## src/rtl/nearest_centroid_if.sv

```systemverilog
// Point-in / result-out handshake bundle for nearest_centroid.
//   s_valid/s_ready/s_x/s_y      : one 8-bit (x,y) point per transaction
//   m_valid/m_ready/m_idx/m_dist : nearest centroid index and halved squared distance
// master: the side that supplies points and consumes results.
// slave : the nearest_centroid block.
interface nearest_centroid_if #(
  parameter int IDX_W = 2
);
  logic             s_valid;
  logic             s_ready;
  logic [7:0]       s_x;
  logic [7:0]       s_y;
  logic             m_valid;
  logic             m_ready;
  logic [IDX_W-1:0] m_idx;
  logic [15:0]      m_dist;

  modport master (
    output s_valid, s_x, s_y, m_ready,
    input  s_ready, m_valid, m_idx, m_dist
  );

  modport slave (
    input  s_valid, s_x, s_y, m_ready,
    output s_ready, m_valid, m_idx, m_dist
  );
endinterface

```

## src/rtl/nearest_centroid.sv

```systemverilog
// K-means assignment stage.
// distance: 3-cycle pipelined squared-distance unit, result floor((dx^2+dy^2)/2).
//   clk, rst            : clock, synchronous active-high reset
//   ax, ay, bx, by      : the two 8-bit points, presented on the issue cycle
//   sq_distance         : halved squared distance, valid 3 cycles after issue
// nearest_centroid: holds up to K centroids, streams the active ones through
// one distance unit per point and returns the nearest one.
//   clk, rst            : clock, synchronous active-high reset
//   cent_we/addr/x/y    : centroid register write port (ignored while busy)
//   n_cent              : active centroid count, sampled on point accept
//   busy                : high whenever a point is in flight or a result is pending
//   bus (slave)         : point input stream and result output stream

module distance (
  input  logic        clk,
  input  logic        rst,
  input  logic [7:0]  ax,
  input  logic [7:0]  ay,
  input  logic [7:0]  bx,
  input  logic [7:0]  by,
  output logic [15:0] sq_distance
);
  logic [7:0]  dx, dy;
  logic [15:0] sqx, sqy;
  logic [16:0] sum;

  assign sum = {1'b0, sqx} + {1'b0, sqy};

  always_ff @(posedge clk) begin
    if (rst) begin
      dx          <= '0;
      dy          <= '0;
      sqx         <= '0;
      sqy         <= '0;
      sq_distance <= '0;
    end else begin
      dx          <= (ax >= bx) ? (ax - bx) : (bx - ax);
      dy          <= (ay >= by) ? (ay - by) : (by - ay);
      sqx         <= 16'(dx) * 16'(dx);
      sqy         <= 16'(dy) * 16'(dy);
      sq_distance <= sum[16:1];
    end
  end
endmodule

module nearest_centroid #(
  parameter int K     = 4,
  parameter int IDX_W = 2
) (
  input  logic              clk,
  input  logic              rst,
  input  logic              cent_we,
  input  logic [IDX_W-1:0]  cent_addr,
  input  logic [7:0]        cent_x,
  input  logic [7:0]        cent_y,
  input  logic [IDX_W:0]    n_cent,
  output logic              busy,
  nearest_centroid_if.slave bus
);
  typedef enum logic [1:0] {IDLE, ISSUE, DRAIN, OUT} state_t;

  state_t state, state_next;

  // centroid register file
  logic [7:0] cx [K];
  logic [7:0] cy [K];

  // latched transaction
  logic [7:0]       px, py;
  logic [IDX_W:0]   n_eff;
  logic [IDX_W-1:0] cnt;

  // running minimum and published result
  logic [15:0]      min_dist;
  logic [IDX_W-1:0] min_idx;
  logic [15:0]      res_dist;
  logic [IDX_W-1:0] res_idx;

  // tag pipe, aligned with the distance unit latency
  logic [2:0]       tag_v;
  logic [IDX_W-1:0] tag_idx [3];

  logic [15:0]      sq_distance;
  logic [IDX_W:0]   n_clamp;
  logic [IDX_W:0]   last_idx;
  logic             accept, last_issue, last_tag, better, wr_ok;
  logic [15:0]      cand_dist;
  logic [IDX_W-1:0] cand_idx;

  distance u_distance (
    .clk         (clk),
    .rst         (rst),
    .ax          (cx[cnt]),
    .ay          (cy[cnt]),
    .bx          (px),
    .by          (py),
    .sq_distance (sq_distance)
  );

  always_comb begin
    n_clamp = n_cent;
    if (n_cent == '0)
      n_clamp = (IDX_W+1)'(1);
    else if (n_cent > (IDX_W+1)'(K))
      n_clamp = (IDX_W+1)'(K);
  end

  assign last_idx   = n_eff - (IDX_W+1)'(1);
  assign accept     = (state == IDLE) && bus.s_valid;
  assign last_issue = ({1'b0, cnt} == last_idx);
  assign last_tag   = tag_v[2] && ({1'b0, tag_idx[2]} == last_idx);
  assign wr_ok      = (state == IDLE) && cent_we && ({1'b0, cent_addr} < (IDX_W+1)'(K));

  // Strict compare keeps the lower index on ties; the min_dist seed of
  // 16'hFFFF exceeds the largest possible distance, so the first valid
  // result always wins.
  assign better    = tag_v[2] && (sq_distance < min_dist);
  assign cand_dist = better ? sq_distance : min_dist;
  assign cand_idx  = better ? tag_idx[2] : min_idx;

  always_ff @(posedge clk) begin
    if (rst) state <= IDLE;
    else     state <= state_next;
  end

  always_comb begin
    state_next  = state;
    bus.s_ready = 1'b0;
    bus.m_valid = 1'b0;
    busy        = 1'b1;
    case (state)
      IDLE: begin
        bus.s_ready = 1'b1;
        busy        = 1'b0;
        if (bus.s_valid) state_next = ISSUE;
      end
      ISSUE: begin
        if (last_issue) state_next = DRAIN;
      end
      DRAIN: begin
        if (last_tag) state_next = OUT;
      end
      OUT: begin
        bus.m_valid = 1'b1;
        if (bus.m_ready) state_next = IDLE;
      end
    endcase
  end

  always_ff @(posedge clk) begin
    if (rst) begin
      for (int unsigned i = 0; i < K; i++) begin
        cx[i] <= '0;
        cy[i] <= '0;
      end
      px         <= '0;
      py         <= '0;
      n_eff      <= (IDX_W+1)'(1);
      cnt        <= '0;
      min_dist   <= '1;
      min_idx    <= '0;
      res_dist   <= '0;
      res_idx    <= '0;
      tag_v      <= '0;
      tag_idx[0] <= '0;
      tag_idx[1] <= '0;
      tag_idx[2] <= '0;
    end else begin
      if (wr_ok) begin
        cx[cent_addr] <= cent_x;
        cy[cent_addr] <= cent_y;
      end

      tag_v      <= {tag_v[1:0], (state == ISSUE)};
      tag_idx[0] <= cnt;
      tag_idx[1] <= tag_idx[0];
      tag_idx[2] <= tag_idx[1];

      if (better) begin
        min_dist <= sq_distance;
        min_idx  <= tag_idx[2];
      end

      case (state)
        IDLE: begin
          if (accept) begin
            px       <= bus.s_x;
            py       <= bus.s_y;
            n_eff    <= n_clamp;
            cnt      <= '0;
            min_dist <= '1;
            min_idx  <= '0;
          end
        end
        ISSUE: cnt <= cnt + IDX_W'(1);
        DRAIN: begin
          // publish including the final compare happening on this same edge
          if (last_tag) begin
            res_dist <= cand_dist;
            res_idx  <= cand_idx;
          end
        end
        default: ;
      endcase
    end
  end

  assign bus.m_idx  = res_idx;
  assign bus.m_dist = res_dist;
endmodule

```

## src/flat_wrapper.sv

```systemverilog
// flat-port wrapper written by rule: the top's interface ports become plain ports
module nearest_centroid_flat 
#(
  parameter int K     = 4,
  parameter int IDX_W = 2
)
  (clk, rst, cent_we, cent_addr, cent_x, cent_y, n_cent, busy, bus_s_valid, bus_s_x, bus_s_y, bus_m_ready, bus_s_ready, bus_m_valid, bus_m_idx, bus_m_dist);
  nearest_centroid_if #(.IDX_W(IDX_W)) bus_i ();
  input  logic clk;
  input  logic rst;
  input  logic cent_we;
  input  logic [IDX_W-1:0] cent_addr;
  input  logic [7:0] cent_x;
  input  logic [7:0] cent_y;
  input  logic [IDX_W:0] n_cent;
  output logic busy;
  input wire logic [$bits(bus_i.s_valid)-1:0] bus_s_valid;
  input wire logic [$bits(bus_i.s_x)-1:0] bus_s_x;
  input wire logic [$bits(bus_i.s_y)-1:0] bus_s_y;
  input wire logic [$bits(bus_i.m_ready)-1:0] bus_m_ready;
  output wire logic [$bits(bus_i.s_ready)-1:0] bus_s_ready;
  output wire logic [$bits(bus_i.m_valid)-1:0] bus_m_valid;
  output wire logic [$bits(bus_i.m_idx)-1:0] bus_m_idx;
  output wire logic [$bits(bus_i.m_dist)-1:0] bus_m_dist;
  assign bus_i.s_valid = bus_s_valid;
  assign bus_i.s_x = bus_s_x;
  assign bus_i.s_y = bus_s_y;
  assign bus_i.m_ready = bus_m_ready;
  assign bus_s_ready = bus_i.s_ready;
  assign bus_m_valid = bus_i.m_valid;
  assign bus_m_idx = bus_i.m_idx;
  assign bus_m_dist = bus_i.m_dist;
  nearest_centroid #(.K(K), .IDX_W(IDX_W)) u_core (.clk(clk), .rst(rst), .cent_we(cent_we), .cent_addr(cent_addr), .cent_x(cent_x), .cent_y(cent_y), .n_cent(n_cent), .busy(busy), .bus(bus_i));
endmodule
```

## config.mk

```make
export PLATFORM = asap7
export DESIGN_NAME = nearest_centroid_flat
export DESIGN_NICKNAME = d
export VERILOG_FILES = /design/src/rtl/nearest_centroid_if.sv /design/src/rtl/nearest_centroid.sv /design/src/flat_wrapper.sv
export SDC_FILE = /design/constraint.sdc
export NUM_CORES = 1
export LEC_CHECK = 0
export BUFFER_PORTS_ARGS = -buffer_cell BUFx2_ASAP7_75t_R
export CAP_MARGIN = 10
export CORE_MARGIN = 2
export CORE_UTILIZATION = 56
export CORNER = BC
export CTS_BUF_LIST = BUFx16f_ASAP7_75t_R
export DETAILED_ROUTE_END_ITERATION = 16
export PLACE_DENSITY = 0.79
export SETUP_SLACK_MARGIN = 50.0
export SLEW_MARGIN = 20
export SYNTH_ARGS = -nofsm -noshare
export SYNTH_HDL_FRONTEND = slang
export SYNTH_SLANG_ARGS = --single-unit
```

## constraint.sdc

```tcl
# times in ps, capacitances in fF
create_clock -name clk -period 444 [get_ports clk]
set_clock_uncertainty 15 [all_clocks]
set_input_delay 44.4 -clock clk [delete_from_list [all_inputs] [get_ports clk]]
set_output_delay 44.4 -clock clk [all_outputs]
set_load 5 [all_outputs]
```

==> metrics.md, run 1 <==
| Metric | Value |
|---|---|
| CP most frequent cell | MAJx2 |
| Die height | 22.1 µm |
| Slew Limit Fails | 0 |
| Via count | 12.6k |
| R2R Path Start | u_core.u_distance.dy[5] |
| Status | finished, final reports clean |
| Final #Nets | 1615 |
| Slew HR | 0.384 |
| First DRT Iteration DRCs | 312 |
| GRT Resource Usage Total | 0.0815 |
| Unrepaired setup endpoints after global routing | true |
| Asr flop ratio synth | 0 |
| CP Max Fanout | 13 |
| Ys flop type | DFFHQNx1 |
| Maximum vdd ir drop | 6.13 mV |
| CTS tree | done |
| Worst min path class | in2reg |
| Hold Path Cell Cnt | 3 |
| Leakage power | 143 nW |
| CP Cell Sequence | BUFx3 -> OR2x2 -> OR3x1 -> FAx1 -> FAx1 -> BUFx3 -> MAJx2 -> OA21x2 -> OA221x2 -> OA22x2 -> MAJx2 -> MAJx2 -> OAI22x1 -> XNOR2x2 -> AND2x2 |
| WP data required | 465 ps |
| Fraction of final layout cells sized beyond drive strength 1 | 0.442 |
| Crit path arrival time | 461 ps |
| Vias in the first global route | 11.5k |
| Post-DP HPWL | 2.39 mm |
| Yosys cell types | 46 |
| PortBufs | 62 |
| Gpl congestion | 0.561 |
| Die Width | 22.1 µm |
| Avg Cell Area, Syn | 0.127 µm² |
| Post-synthesis sequential area ratio | 0.312 |
| Crit end category | flip-flop |
| Starting Density | 0.571 |
| Routed WL | 3.30 mm |
| Clock sinks | 196 |
| Hold Path End | u_core.cx[2][2] |
| Most frequent cells in the layout | 194 x DFFHQNx1, 145 x INVx1, 121 x OA21x2 |
| Critical R2R Capture | u_core.u_distance.sqy[13] |
| Hold path startpoint | cent_x[2] |
| Top delay family on crit path | adder cells |
| Register-to-register setup slack | 4 ps |
| Die ar. | 488 µm² |
| Pre-Repair DR Iteration Count | 4 |
| Total CTS buffers | 17 |
| Crit-path max cell delay | 54 ps |
| First-pass GRT wire length | 5.38 mm |
| Placed Area | 189 µm² |
| Routed WL per cell | 1.96 µm |
| Area of the mapped netlist | 183 µm² |
| Slowest CP cell | FAx1 |
| Clk Latency, worst-skew pair | 50 ps |
| H-tree Lvls | 4 |
| Clock slew at reported path FFs | 17 ps |
| Cell Pwr Density | 16400 nW/µm² |
| Final setup vio count | 0 |
| DRC errors left | 0 |
| Worst slew pin tran | 197 ps |
| Min Tclk post-route | 440 ps |
| Diodes inserted | 0 |
| Pin count of the biggest net entering global routing | 61 |
| Total grt overflow | 0 |
| Via density | 7.44 |
| WS Path Type | reg2reg |
| Layout area overhead | 10.8% |
| Hold Violations, Final | 0 |
| Post-route design area | 203 µm² |
| Worst r2r path cells | 15 |
| Net Count, Synth | 1514 |
| Max-Cap Viols | 0 |
| Commonest non-fill, non-tap cell in the layout | DFFHQNx1 |
| Yosys reg bits | 196 |
| Fmax | 2.27 GHz |
| Final Cycle Share | 0.991 |
| Row cnt | 66 |
| Final Core Density | 0.632 |
| DRT antenna net count | 0 |
| Core ar. | 321 µm² |
| Crit path buffers/inverters | 2 |
| Clock buffer depth | 2 |
| # IOs | 63 |
| Yosys warning count | 2 |
| CTS Root Cell | BUFx16f |
| Post-Synthesis Cells | 1441 |
| CP Launch Type | flip-flop |
[state kept, by name, summed over array words and instances (netlist names), 8 cells and up, named ones only]
| register | flops |
|---|---|
| u_core.cx | 32 |
| u_core.cy | 32 |
| u_core.u_distance.sq_distance | 16 |
| u_core.u_distance.sqy | 15 |
| u_core.min_dist | 16 |
| u_core.u_distance.dy | 8 |
| u_core.py | 8 |
| u_core.px | 8 |
| u_core.u_distance.sqx | 15 |
| u_core.bus.m_dist | 16 |
| u_core.u_distance.dx | 8 |
[timing repair]
action | in CTS | in global routing
endpoints found under the hold margin | 81 | 0
endpoints found under the setup margin | 13 | 15
resized for setup | 6 | 2
hold buffers | 42 | 0
pin swaps | 20 | 19
setup buffers | 24 | 4
[power by group]
| part | leakage [nW] | internal, W | total [W] | switching, W |
|---|---|---|---|---|
| logic | 104 | 0.000855 | 0.00162 | 0.000769 |
| clock network | 7.12 | 0.000383 | 0.000711 | 0.000328 |
| registers | 31.5 | 0.000874 | 0.000995 | 0.000121 |
[metrics by stage]
step           total power (W)  instances  TNS, ps  hold WS, ps  setup WS [ps]
5_1_grt                0.00342       1687    -7.50         5.39          -6.33
3_5_place_dp           0.00258       1585    -23.6         18.1          -10.4
2_1_floorplan          0.00245       1441    -82.4         17.8          -35.7
6_report               0.00333       1687        0         7.15           3.92
4_1_cts                0.00333       1683        0        0.139           3.20
3_3_place_gp           0.00256       1585    -4.08         18.0          -4.06
[logic make-up after synthesis]
| logic type | Yosys count | synth area share |
|---|---|---|
| and+or+nand+nor | 394 | 0.199 |
| AOI/OAI and AO/OA | 439 | 0.268 |
| other | 1 | 0.000238 |
| DFF | 196 | 0.312 |
| buffers and inverters | 244 | 0.0751 |
| adders and majority gates | 76 | 0.0667 |
| xor gates and xnor gates | 91 | 0.0796 |
[worst reg2reg max path, stage by stage (launching register included)]
cell and delay, ps:
DFFHQNx1 45, BUFx3 26, OR2x2 23, OR3x1 25
FAx1 44, FAx1 54, BUFx3 20, MAJx2 19
OA21x2 18, OA221x2 24, OA22x2 20, MAJx2 23
MAJx2 24, OAI22x1 12, XNOR2x2 22, AND2x2 14
[area by class of cell]
class	instances	area, µm²
fillers	1503	118
clock inverters	15	2.93
tie cells	1	0.0437
clock buffers	17	5.45
multi-input cells	1000	113
repair buffers	174	14.1
flip-flops and latches	196	57.2
inverters	152	6.78
well taps	132	3.85
[worst max-delay path by stage]
stage	start	to	slack (ps)	depth (start not counted)
floorplan	u_core.u_distance.dy[5]	u_core.u_distance.sqy[13]	-36	17
global placement	u_core.u_distance.dy[5]	u_core.u_distance.sqy[13]	-4	14
detailed placement	u_core.u_distance.dy[5]	u_core.u_distance.sqy[13]	-10	14
CTS	u_core.u_distance.dy[5]	u_core.u_distance.sqy[13]	3	15
global route	u_core.u_distance.dy[5]	u_core.u_distance.sqy[13]	-6	15
finish	u_core.u_distance.dy[5]	u_core.u_distance.sqy[13]	4	15
[metal layers]
metal  share of wire  routed length [µm]  global-route usage  vias up
M7                 0                   0                   0        -
M6                 0                   0                   0        0
M5             0.012                  38              0.0110        0
M4             0.082                 270              0.0263       45
M3              0.53                1740               0.177      527
M2              0.38                1250               0.177     6924
M1                 -                   -                   -     5054
[Yosys cell counts, drive strengths merged (2+ instances only)]
cell	n	area [µm²]
INV	152	6.69
AO221	4	0.583
OA33	2	0.292
AO21	95	8.33
OA211	90	10.5
AO22	8	1.05
BUF	92	7.09
AO32	3	0.350
NOR2	71	6.21
DFFHQN	196	57.2
OA21	121	12.3
OR3	51	4.48
AOI21	8	0.933
OAI22	4	0.583
AO211	8	1.87
OR4	35	3.57
OA22	5	0.729
NAND2	98	8.57
OR5	3	0.350
FA	31	6.33
AND3	19	1.66
XNOR2	64	10.3
MAJ	45	5.90
NOR3	4	0.904
AND2	69	6.04
XOR2	27	4.33
OA222	2	0.350
AND4	7	0.714
OAI21	71	8.28
OR2	27	2.36
AOI211	9	1.57
AOI22	6	0.875
NAND3	9	1.44
No activity file was read; power rests on OpenSTA's default activity.
==> inputs of run 2 (changes only) <==
Settings changed: HOLD_SLACK_MARGIN from default to 12.0.
==> metrics.md, run 2 (synthesis gave the netlist of run 1 again) <==
| Metric | Value |
|---|---|
| Most frequent cells in the layout | 194 x DFFHQNx1, 146 x BUFx2, 145 x INVx1 |
| Worst slew pin tran | 199 ps |
| R2R Path Start | u_core.u_distance.dy[5] |
| Total CTS buffers | 17 |
| # IOs | 63 |
| Post-route design area | 206 µm² |
| Placed Area | 189 µm² |
| Die Width | 22.1 µm |
| Hold slack | 17.6 ps |
| Crit path arrival time | 462 ps |
| Crit-path max cell delay | 54 ps |
| M4 WL | 281 µm |
| Core ar. | 321 µm² |
| CP Max Fanout | 13 |
| Via density | 7.39 |
| Die height | 22.1 µm |
| Sum Neg Setup Slack | 0 ps |
| Layout area overhead | 12.5% |
| Routed wl M3 | 1.77 mm |
| Commonest non-fill, non-tap cell in the layout | DFFHQNx1 |
| Status | finished, final reports clean |
| Row cnt | 66 |
| Final Cycle Share | 0.992 |
| Unrepaired setup endpoints after global routing | true |
| Routed WL per cell | 1.93 µm |
| Starting Density | 0.571 |
| Pre-Repair DR Iteration Count | 6 |
| CP Launch Type | flip-flop |
| Gpl congestion | 0.561 |
| H-tree Lvls | 4 |
| Max-Cap Viols | 0 |
| Clock sinks | 196 |
| Pin count of the biggest net entering global routing | 61 |
| Register area | 57.2 µm² |
| Crit end category | flip-flop |
| Cell Pwr Density | 16200 nW/µm² |
| Fmax | 2.27 GHz |
| Clk Latency, worst-skew pair | 50 ps |
| First DRT Iteration DRCs | 312 |
| Area occupied by multi-input gates | 113 µm² |
| Final Core Density | 0.642 |
| Diodes inserted | 0 |
| Vias in the first global route | 11.7k |
| Total power draw | 0.00334 W |
| Clock buffer depth | 2 |
| Final #Nets | 1658 |
| CP most frequent cell | MAJx2 |
| Final setup vio count | 0 |
| Hold path startpoint | u_core.tag_idx[0][2] |
| Slew HR | 0.377 |
| Regs by FF count | u_core.cx: 32 flops, u_core.cy: 32 flops |
| Leakage power | 145 nW |
| Slew Limit Fails | 0 |
| WS Path Type | reg2reg |
| Worst min path class | reg2reg |
| Post-DP HPWL | 2.39 mm |
| Routed WL | 3.34 mm |
| Fraction of final layout cells sized beyond drive strength 1 | 0.457 |
| CP Cell Sequence | BUFx3 -> OR2x2 -> OR3x1 -> FAx1 -> FAx1 -> BUFx3 -> MAJx2 -> OA21x2 -> OA221x2 -> OA22x2 -> MAJx2 -> MAJx2 -> OAI22x1 -> XNOR2x2 -> AND2x2 |
| Hold Violations, Final | 0 |
| Die ar. | 488 µm² |
| PortBufs | 62 |
| Clock slew at reported path FFs | 14 ps |
| WP data required | 465 ps |
| Via count | 12.8k |
| Slowest CP cell | FAx1 |
| DRT antenna net count | 0 |
| DR top layer | M5 |
| Min Tclk post-route | 441 ps |
| Total grt overflow | 0 |
| DRC errors left | 0 |
| First-pass GRT wire length | 5.46 mm |
| WL M2 | 1.25 mm |
| CTS Root Cell | BUFx16f |
| Maximum vdd ir drop | 6.13 mV |
| Fill count | 1494 |
| CTS tree | done |
| Worst setup path startpoint | u_core.u_distance.dy[5] |
| GRT Resource Usage Total | 0.0826 |
## run 2: final cells by class
type	count	share of cell area
timing repair buffer	217	0.0837
tap	132	0.0187
inverter	152	0.0329
tie	1	0.000212
clock buffer	17	0.0264
multi-input combinational	1000	0.547
sequential	196	0.277
clock inverter	15	0.0142
## run 2: routing by layer
metal / GRT usage / up-vias
M6: 0 / 0
M5: 0.0109 / 0
M1: - / 5139
M4: 0.0262 / 41
M2: 0.178 / 7057
M7: 0 / -
M3: 0.182 / 546
## run 2: power breakdown
part           internal [W]  switching (W)
Combinational      0.000863       0.000772
Sequential         0.000874       0.000120
Clock              0.000383       0.000328
Total               0.00212        0.00122
## run 2: worst max-delay path: cells and delay by family (launching register included)
kind / cells / cell delay [ps]
DFF: 1 / 45
xor gates and xnor gates: 1 / 22
buffers and inverters: 2 / 45
AOI/OAI and AO/OA: 4 / 73
adders and majority gates: 5 / 163
and+or+nand+nor: 3 / 62
## run 2: what timing repair did
| item | CTS | global route |
|---|---|---|
| resized for setup | 6 | 2 |
| pin swaps | 20 | 19 |
| cloned | 0 | 0 |
| hold buffers | 85 | 0 |
| endpoints found under the setup margin | 13 | 15 |
| hold endpoints to repair | 85 | 0 |
| setup buffers | 24 | 4 |
## run 2: worst paths after layout
kind	slack, ps	endpoint	cells after the start
worst min register to register	18	u_core.tag_idx[0][4]	1
worst max register to register	3	u_core.u_distance.sqy[13]	15
worst max-delay path	3	u_core.u_distance.sqy[13]	15
worst min-delay path	18	u_core.tag_idx[0][4]	1
## run 2: through the flow
stage | std cells | setup slack (ps)
CTS | 1726 | 3.20
detailed placement | 1585 | -10.4
finish | 1730 | 3.42
floorplan | 1441 | -35.7
global route | 1730 | -6.32
global placement | 1585 | -4.06
==> inputs of run 3 (changes only) <==
Settings changed: SETUP_SLACK_MARGIN 50.0 to default.
==> metrics.md, run 3 (synthesis gave the netlist of run 1 again) <==
| Metric | Value |
|---|---|
| Final setup vio count | 0 |
| Die ar. | 488 µm² |
| Crit path depth | 15 |
| Most frequent cells in the layout | 196 x DFFHQNx1, 148 x INVx1, 131 x BUFx2 |
| CP Cell Sequence | OR2x2 -> XNOR2x2 -> XNOR2x2 -> FAx1 -> FAx1 -> BUFx3 -> MAJx2 -> OA21x2 -> OA221x2 -> OA22x2 -> MAJx2 -> MAJx2 -> OAI22x1 -> XNOR2x2 -> AND2x2 |
| Fmax | 2.28 GHz |
| Cell Pwr Density | 16200 nW/µm² |
| Top delay family on crit path | adder cells |
| PortBufs | 62 |
| CTS Root Cell | BUFx16f |
| Gpl congestion | 0.564 |
| Unrepaired setup endpoints after global routing | true |
| Maximum vdd ir drop | 6.50 mV |
| Slew HR | 0.383 |
| WL M2 | 1.22 mm |
| Final #Nets | 1622 |
| Crit path buffers/inverters | 1 |
| Worst slew pin tran | 198 ps |
| Worst setup margin | 6.01 ps |
| Vias in the first global route | 11.5k |
| Die Width | 22.1 µm |
| Post-DP HPWL | 2.38 mm |
| Crit path arrival time | 462 ps |
| First-pass GRT wire length | 5.39 mm |
| Clock sinks | 196 |
| GRT Resource Usage Total | 0.0815 |
| Crit end category | flip-flop |
| Die height | 22.1 µm |
| Clk Latency, worst-skew pair | 50 ps |
| Hold Violations, Final | 0 |
| H-tree Lvls | 4 |
| Max-Cap Viols | 0 |
| Total grt overflow | 0 |
| Fill count | 1537 |
| DRC errors left | 0 |
| Post-route design area | 202 µm² |
| Register area | 57.2 µm² |
| Hold Path Cell Cnt | 4 |
| Post-Place Worst Slack | -8.98 ps |
| Via count | 12.6k |
| Routed wl M3 | 1.75 mm |
| Routed WL per cell | 1.94 µm |
| Worst r2r path cells | 15 |
| Min Tclk post-route | 438 ps |
| M4 WL | 270 µm |
| Clock buffer depth | 2 |
| Pre-Repair DR Iteration Count | 4 |
| Status | finished, final reports clean |
| Core ar. | 321 µm² |
| Row cnt | 66 |
| Commonest non-fill, non-tap cell in the layout | DFFHQNx1 |
| Crit-path max cell delay | 53 ps |
| Final Cycle Share | 0.986 |
| Pin count of the biggest net entering global routing | 63 |
| CP Max Fanout | 4 |
| DRT antenna net count | 0 |
| WP data required | 468 ps |
| Placed Area | 189 µm² |
| Slew Limit Fails | 0 |
| Slowest CP cell | FAx1 |
| Total CTS buffers | 17 |
| Area occupied by multi-input gates | 113 µm² |
| CP Launch Type | flip-flop |
| Clock slew at reported path FFs | 12 ps |
| First DRT Iteration DRCs | 383 |
| Layout area overhead | 10.3% |
| Diodes inserted | 0 |
| Routed WL | 3.29 mm |
| Starting Density | 0.571 |
| # IOs | 63 |
| CTS tree | done |
| Via density | 7.46 |
| Leakage power | 141 nW |
| Worst min path class | in2reg |
| Fraction of final layout cells sized beyond drive strength 1 | 0.440 |
| WS Path Type | reg2reg |
| Regs by FF count | u_core.cx: 32 flops, u_core.cy: 32 flops |
-- run 3: worst register-to-register path, stage delays in order (launching register included) --
cell      delay (ps)
DFFHQNx1          45
OR2x2             22
XNOR2x2           23
XNOR2x2           28
FAx1              46
FAx1              54
BUFx3             20
MAJx2             19
OA21x2            18
OA221x2           24
OA22x2            20
MAJx2             22
MAJx2             23
OAI22x1           12
XNOR2x2           23
AND2x2            14
-- run 3: timing repair --
item | CTS | global route
gates resized for setup | 0 | 3
pin swaps | 9 | 18
hold buffers | 70 | 0
setup buffers | 6 | 6
hold endpoints to repair | 82 | 0
setup endpoints to repair | 3 | 6
-- run 3: final timing paths --
path	start	to	slack, ps
min	bus_m_ready	u_core.state[1]	16
min reg2reg	u_core.tag_v[0]	u_core.tag_v[1]	17
max	u_core.u_distance.dy[5]	u_core.u_distance.sqy[13]	6
max reg2reg	u_core.u_distance.dy[5]	u_core.u_distance.sqy[13]	6
-- run 3: metrics by stage --
stage / std cells / util / TNS [ps] / power, W / hold slack (ps)
floorplan: 1441 / - / -82.8 / 0.00244 / 17.8
global placement: 1580 / 0.587 / -1.42 / 0.00256 / 18.0
detailed placement: 1580 / 0.587 / -19.4 / 0.00257 / 18.1
CTS: 1688 / 0.627 / -0.824 / 0.00328 / 12.0
global route: 1694 / 0.630 / -18.0 / 0.00338 / 15.4
finish: 1694 / 0.630 / 0 / 0.00329 / 15.6
-- run 3: power breakdown --
part	switching, W	internal, W	total [W]
Combinational	0.000764	0.000843	0.00161
Clock	0.000296	0.000390	0.000686
Sequential	0.000119	0.000875	0.000994
Total	0.00118	0.00211	0.00329
-- run 3: metal layers --
layer	track usage	vias to the layer above	share of wire
M1	-	5067	-
M3	0.176	553	0.53
M2	0.178	6969	0.37
M5	0.0151	0	0.015
M7	0	-	0
M6	0	0	0
M4	0.0242	44	0.082
-- run 3: final cells by class --
| class | instances | area share |
|---|---|---|
| multi-input cells | 1000 | 0.557 |
| flip-flops and latches | 196 | 0.282 |
| repair buffers | 181 | 0.0711 |
| inverters | 152 | 0.0334 |
| clock buffers | 18 | 0.0285 |
| well taps | 132 | 0.0190 |
| clock inverters | 14 | 0.00821 |
| tie cells | 1 | 0.000216 |
